==> src/rtl/unidade_controle_partida.sv <==
// Match-level sequencer for ultimate tic-tac-toe: alternates players, validates
// macro/micro picks with retry, enforces a per-selection timeout and ends the match.
module unidade_controle_partida #(
    parameter int TIMEOUT_CYCLES = 5000,
    parameter int MAX_JOGADAS    = 81,
    localparam int TW = $clog2(TIMEOUT_CYCLES),
    localparam int CW = $clog2(MAX_JOGADAS + 1)
) (
    input  logic          clock,
    input  logic          reset,
    input  logic          iniciar,
    input  logic          tem_jogada,
    input  logic          jogada_valida,
    input  logic          macro_livre,
    input  logic          fim_jogo,
    output logic          zeraR_macro,
    output logic          zeraR_micro,
    output logic          zeraEdge,
    output logic          registraR_macro,
    output logic          registraR_micro,
    output logic          carrega_macro_forcado,
    output logic          registra_tabuleiro,
    output logic          jogar_macro,
    output logic          jogar_micro,
    output logic          erro_jogada,
    output logic          jogador,
    output logic          tempo_esgotado,
    output logic          pronto,
    output logic [CW-1:0] contagem,
    output logic [3:0]    db_estado
);

    typedef enum logic [3:0] {
        E_INICIAL        = 4'd0,
        E_PREPARA        = 4'd1,
        E_JOGA_MACRO     = 4'd2,
        E_REGISTRA_MACRO = 4'd3,
        E_VALIDA_MACRO   = 4'd4,
        E_ERRO_MACRO     = 4'd5,
        E_JOGA_MICRO     = 4'd6,
        E_REGISTRA_MICRO = 4'd7,
        E_VALIDA_MICRO   = 4'd8,
        E_ERRO_MICRO     = 4'd9,
        E_GRAVA          = 4'd10,
        E_VERIFICA       = 4'd11,
        E_FORCA_MACRO    = 4'd12,
        E_TIMEOUT        = 4'd13,
        E_FIM            = 4'd14
    } estado_t;

    estado_t        r_estado, w_prox;
    logic [TW-1:0]  r_timer;
    logic [CW-1:0]  r_contagem;
    logic           r_jogador;
    logic           r_tempo_esgotado;
    logic           w_expira;
    logic           w_limite;
    logic           w_em_joga;
    logic           w_entra_joga;

    assign w_expira     = (r_timer == TW'(TIMEOUT_CYCLES - 1)) && !tem_jogada;
    assign w_limite     = (r_contagem == CW'(MAX_JOGADAS));
    assign w_em_joga    = (r_estado == E_JOGA_MACRO) || (r_estado == E_JOGA_MICRO);
    // Any transition into a wait state, including error retries, restarts the timer.
    assign w_entra_joga = ((w_prox == E_JOGA_MACRO) || (w_prox == E_JOGA_MICRO))
                          && (w_prox != r_estado);

    always_comb begin
        w_prox                = r_estado;
        zeraR_macro           = 1'b0;
        zeraR_micro           = 1'b0;
        zeraEdge              = 1'b0;
        registraR_macro       = 1'b0;
        registraR_micro       = 1'b0;
        carrega_macro_forcado = 1'b0;
        registra_tabuleiro    = 1'b0;
        jogar_macro           = 1'b0;
        jogar_micro           = 1'b0;
        erro_jogada           = 1'b0;
        pronto                = 1'b0;
        case (r_estado)
            E_INICIAL: begin
                zeraR_macro = 1'b1;
                zeraR_micro = 1'b1;
                zeraEdge    = 1'b1;
                if (iniciar) w_prox = E_PREPARA;
            end
            E_PREPARA: begin
                zeraR_macro = 1'b1;
                zeraR_micro = 1'b1;
                w_prox      = E_JOGA_MACRO;
            end
            E_JOGA_MACRO: begin
                jogar_macro = 1'b1;
                if (tem_jogada)    w_prox = E_REGISTRA_MACRO;
                else if (w_expira) w_prox = E_TIMEOUT;
            end
            E_REGISTRA_MACRO: begin
                registraR_macro = 1'b1;
                w_prox          = E_VALIDA_MACRO;
            end
            E_VALIDA_MACRO: w_prox = jogada_valida ? E_JOGA_MICRO : E_ERRO_MACRO;
            E_ERRO_MACRO: begin
                erro_jogada = 1'b1;
                w_prox      = E_JOGA_MACRO;
            end
            E_JOGA_MICRO: begin
                jogar_micro = 1'b1;
                if (tem_jogada)    w_prox = E_REGISTRA_MICRO;
                else if (w_expira) w_prox = E_TIMEOUT;
            end
            E_REGISTRA_MICRO: begin
                registraR_micro = 1'b1;
                w_prox          = E_VALIDA_MICRO;
            end
            E_VALIDA_MICRO: w_prox = jogada_valida ? E_GRAVA : E_ERRO_MICRO;
            E_ERRO_MICRO: begin
                erro_jogada = 1'b1;
                w_prox      = E_JOGA_MICRO;
            end
            E_GRAVA: begin
                registra_tabuleiro = 1'b1;
                w_prox             = E_VERIFICA;
            end
            E_VERIFICA: begin
                if (fim_jogo || w_limite) w_prox = E_FIM;
                else if (macro_livre)     w_prox = E_JOGA_MACRO;
                else                      w_prox = E_FORCA_MACRO;
            end
            E_FORCA_MACRO: begin
                carrega_macro_forcado = 1'b1;
                w_prox                = E_JOGA_MICRO;
            end
            E_TIMEOUT: w_prox = E_FIM;
            E_FIM: begin
                pronto = 1'b1;
                if (iniciar) w_prox = E_INICIAL;
            end
            default: w_prox = E_INICIAL;
        endcase
    end

    always_ff @(posedge clock) begin
        if (reset) begin
            r_estado         <= E_INICIAL;
            r_timer          <= '0;
            r_jogador        <= 1'b0;
            r_contagem       <= '0;
            r_tempo_esgotado <= 1'b0;
        end else begin
            r_estado <= w_prox;
            if (w_entra_joga)   r_timer <= '0;
            else if (w_em_joga) r_timer <= r_timer + 1'b1;
            case (r_estado)
                E_PREPARA: begin
                    r_jogador        <= 1'b0;
                    r_contagem       <= '0;
                    r_tempo_esgotado <= 1'b0;
                end
                E_GRAVA:    if (!w_limite) r_contagem <= r_contagem + 1'b1;
                // On timeout the player is left as-is: it identifies the loser.
                E_VERIFICA: if (!fim_jogo && !w_limite) r_jogador <= ~r_jogador;
                E_TIMEOUT:  r_tempo_esgotado <= 1'b1;
                default: ;
            endcase
        end
    end

    assign jogador        = r_jogador;
    assign contagem       = r_contagem;
    assign tempo_esgotado = r_tempo_esgotado;
    assign db_estado      = r_estado;

endmodule

==> config.mk <==
export PLATFORM = asap7
export DESIGN_NAME = unidade_controle_partida
export DESIGN_NICKNAME = d
export VERILOG_FILES = /design/src/rtl/unidade_controle_partida.sv
export SDC_FILE = /design/constraint.sdc
export NUM_CORES = 1
export LEC_CHECK = 0
export ABC_AREA = 1
export BUFFER_PORTS_ARGS = -buffer_cell BUFx2_ASAP7_75t_R
export CAP_MARGIN = 25
export CORE_ASPECT_RATIO = 0.75
export CORE_MARGIN = 1
export CORE_UTILIZATION = 45
export CORNER = BC
export DETAILED_ROUTE_END_ITERATION = 8
export PLACE_DENSITY = 0.64
export SLEW_MARGIN = 25
export SYNTH_ARGS = -nofsm -noshare
export SYNTH_HDL_FRONTEND = slang
export SYNTH_SLANG_ARGS = --single-unit
export TNS_END_PERCENT = 100
==> constraint.sdc <==
# times in ps, capacitances in fF
create_clock -name clock -period 450 [get_ports clock]
set_clock_uncertainty 15 [all_clocks]
set_input_delay 45 -clock clock [delete_from_list [all_inputs] [get_ports clock]]
set_output_delay 45 -clock clock [all_outputs]
set_load 2 [all_outputs]
==> metrics.md <==
| Metric | Value |
|---|---|
| Synth Cell Area | 26.68 µm² |
| Final Hold Fails | 0 |
| First-pass GRT wire length | 705 µm |
| # setup viols final | 0 |
| Compound-Gate Fraction of Synth Area | 15.74% |
| Congestion Overflow GR | 0 |
| Worst R2R Start | db_estado[0] |
| RSZ-0062 raised after global routing | false |
| H-tree depth | 1 |
| Fraction of the mapped netlist area in simple logic gates | around two fifths |
| Wirelength, routed | 423 µm |
| Slew @ Worst Pin | 167.9 ps |
| Total power | 186.5 µW |
| Most frequent cells after synthesis | 31 x INVx1, 26 x DFFHQNx1, 24 x NAND2x1 |
| Xor and xnor fraction of the mapped netlist area | between 5 and 6% |
| DR pass1 iterations | 3 |
| Maximum fanout along the worst path | 13 |
| Ys Warns | 1 |
| Full die area | 94.40 µm² |
| FFs w/ async S/R, synth | 0% |
| Detail Route Antenna Nets | 0 |
| FP Rows | 24 |
| Power Internal | approximately 120 µW |
| VDD IR max | 0.002145 V |
| Maximum buffer depth of the clock tree | 2 |
| Post-synthesis sequential area ratio | 28.42% |
| Type of origin of the critical path | register |
| Number of I/O pins | 31 |
| Starting Density | 46.49% |
| Setup TNS Final | 0 ps |
| Net Switching | 64.77 µW |
| Max-slew violations | 0 |
| Die Y | 8.668 µm |
| Max Clk Rate | 3228 MHz |
| Gpl congestion | 0.5433 |
| Largest net degree at the start of global routing | 14 |
| Layout Nets | 252 |
| Share of cells above drive strength 1 | 39.51% |
| Via Count | around 1700 |
| Combinational share of power | 29.1% |
| Final HPWL DP | 348.3 µm |
| Seq pwr share | 52.3% |
| Clk slew on worst S/H paths | roughly 30 ps |
| M3 WL | 173 µm |
| Nature of the critical path endpoint | register |
| Vias in the first global route | 1584 |
| CP Launch Point | db_estado[0] |
| Largest family of logic cells by synthesized area | simple AND/OR/NAND/NOR gates |
| Placed cell count | around 290 |
| Switching share of total power | 34.73% |
| Clock sink count | 26 |
| Max-Cap Viols | 0 |
| Synth Register Bits | 26 |
| Core area | 57.39 µm² |
| Post-route insts no fill | 291 |
| Leading area contributor after synthesis | DFFHQNx1 |
| Post-synth top area share | 28.42% |
| TritonCTS Buffers | 3 |
| Root cell of the clock tree | BUFx2 |
| Fin crit share | between 60 and 70% |
| Hold Crit Start | reset |
| Outcome | finished clean |
| DR vias/cell | around 6.0 |
| Avg WL per Cell | 1.454 µm |
| Synth top area cells | DFFHQNx1 28%, NAND2x1 7.9%, NOR2x2 7.1% |
| DR WL M4 | between 20 and 30 µm |
| Synthesized-area fraction occupied by adder cells | 0% |
| Syn Inst Count | around 220 |
| Overall Global Routing Usage | around 5.6% |
| Layout area overhead | 10.93% |
| Post-layout min period | 309.8 ps |
| Prevailing post-synth register cell | DFFHQNx1 |
| # port buffers | 30 |
| Cell Pwr Density | 6301 mW/mm² |
| Post-CTS setup buffer count | 0 |
| Drt initial violations | 14 |
| Most frequent cell after synthesis | INVx1 |
| Synth Net Count | 222 |
| Die extent in x | 10.89 µm |
| M2 wire length | slightly above 200 µm |
| Crit path required time | around 460 ps |
| Avg Inst Size Synth | 0.1241 µm² |
| Slew HR | roughly 48% |
| Synth cell types | 31 |
| Diodes inserted | 0 |
| Tightest Hold Check Type | in2reg |
| Leakage | approximately 0.019 µW |
| Clk Latency, worst-skew pair | between 30 and 40 ps |
| DRC viols | 0 |
| Clock network power share | a little under a fifth |
| CTS tree | done |
| Worst EP arrival | 323 ps |
| Crit Path Class | reg2reg |
flip-flops by register name, indices dropped and copies added (netlist names):
register	cells
r_timer	13
tempo_esgotado	1
jogador	1
db_estado	4
contagem	7
cell families (layout without fill, tap and decap cells):
family | count (synthesis) | count (layout)
buf+inv | 44 | 72
compound gates | 38 | 38
flops | 26 | 26
xor+xnor | 9 | 9
simple gates | 98 | 98
power by group through the flow:
stage	registers [µW]	clock network (µW)	logic, µW
floorplan	96.6	0	55.5
global placement	101	0	54.3
detailed placement	101	0	54.3
CTS	97.6	36.0	54.7
global route	97.9	37.2	56.9
finish	97.6	34.6	54.3
cells in the final DEF, fill, tap and decap left out, drive strengths merged:
cell type / instances
OR2: 2
AND2: 18
AO32: 4
DFFHQN: 26
XOR2: 6
INV: 38
AND3: 6
NOR3: 2
OA21: 7
OA211: 3
NAND2: 25
AOI211: 1
OAI21: 8
NOR2: 28
AND4: 4
AOI21: 8
NAND3: 11
BUF: 34
AO21: 7
XNOR2: 3
OR4: 2
layout make-up:
cell class | instances | area (µm²)
fill | 306 | 27.79
multi-input combinational | 145 | 16.20
sequential | 26 | 7.582
timing repair buffer | 31 | 2.260
inverter | 38 | 1.939
tap | 48 | 1.400
clock buffer | 3 | 0.2187
layer usage:
| layer | share of wire (%) | GRT usage [%] |
|---|---|---|
| M2 | 49 | 14.68 |
| M7 | 0 | 0 |
| M3 | 41 | 9.106 |
| M6 | 0 | 0 |
| M4 | 6.6 | 1.840 |
| M5 | 3.3 | 1.738 |
critical path, cell delays in order, from the launching register on:
cell      delay, ps
DFFHQNx1         86
NOR2x1           32
NAND2x1          28
INVx1            14
NAND2x1          14
NAND3x1          11
OAI21x1          12
OAI21x1          55
AOI21x1          23
through the flow:
stage	area [µm²]	worst slack (ps)	hold WS [ps]	utilization [%]
6_report	29.60	140.2	10.14	51.58
5_1_grt	29.60	132.2	9.523	51.58
4_1_cts	29.60	144.9	8.819	51.58
3_5_place_dp	29.31	143.2	26.25	51.07
3_3_place_gp	29.31	145.9	25.75	51.07
2_1_floorplan	26.68	218.3	24.73	-
worst paths after layout:
check / end / slack, ps / cells past startpoint
min reg2reg: contagem[6] / 27 / 1
min: tempo_esgotado / 10 / 3
max reg2reg: r_timer[12] / 140 / 8
max: r_timer[12] / 140 / 8
what timing repair did:
item / CTS / global route
gates resized for setup: 0 / 0
hold buffers: 1 / 0
endpoints found under the hold margin: 2 / 0
No activity file was read; power rests on OpenSTA's default activity.
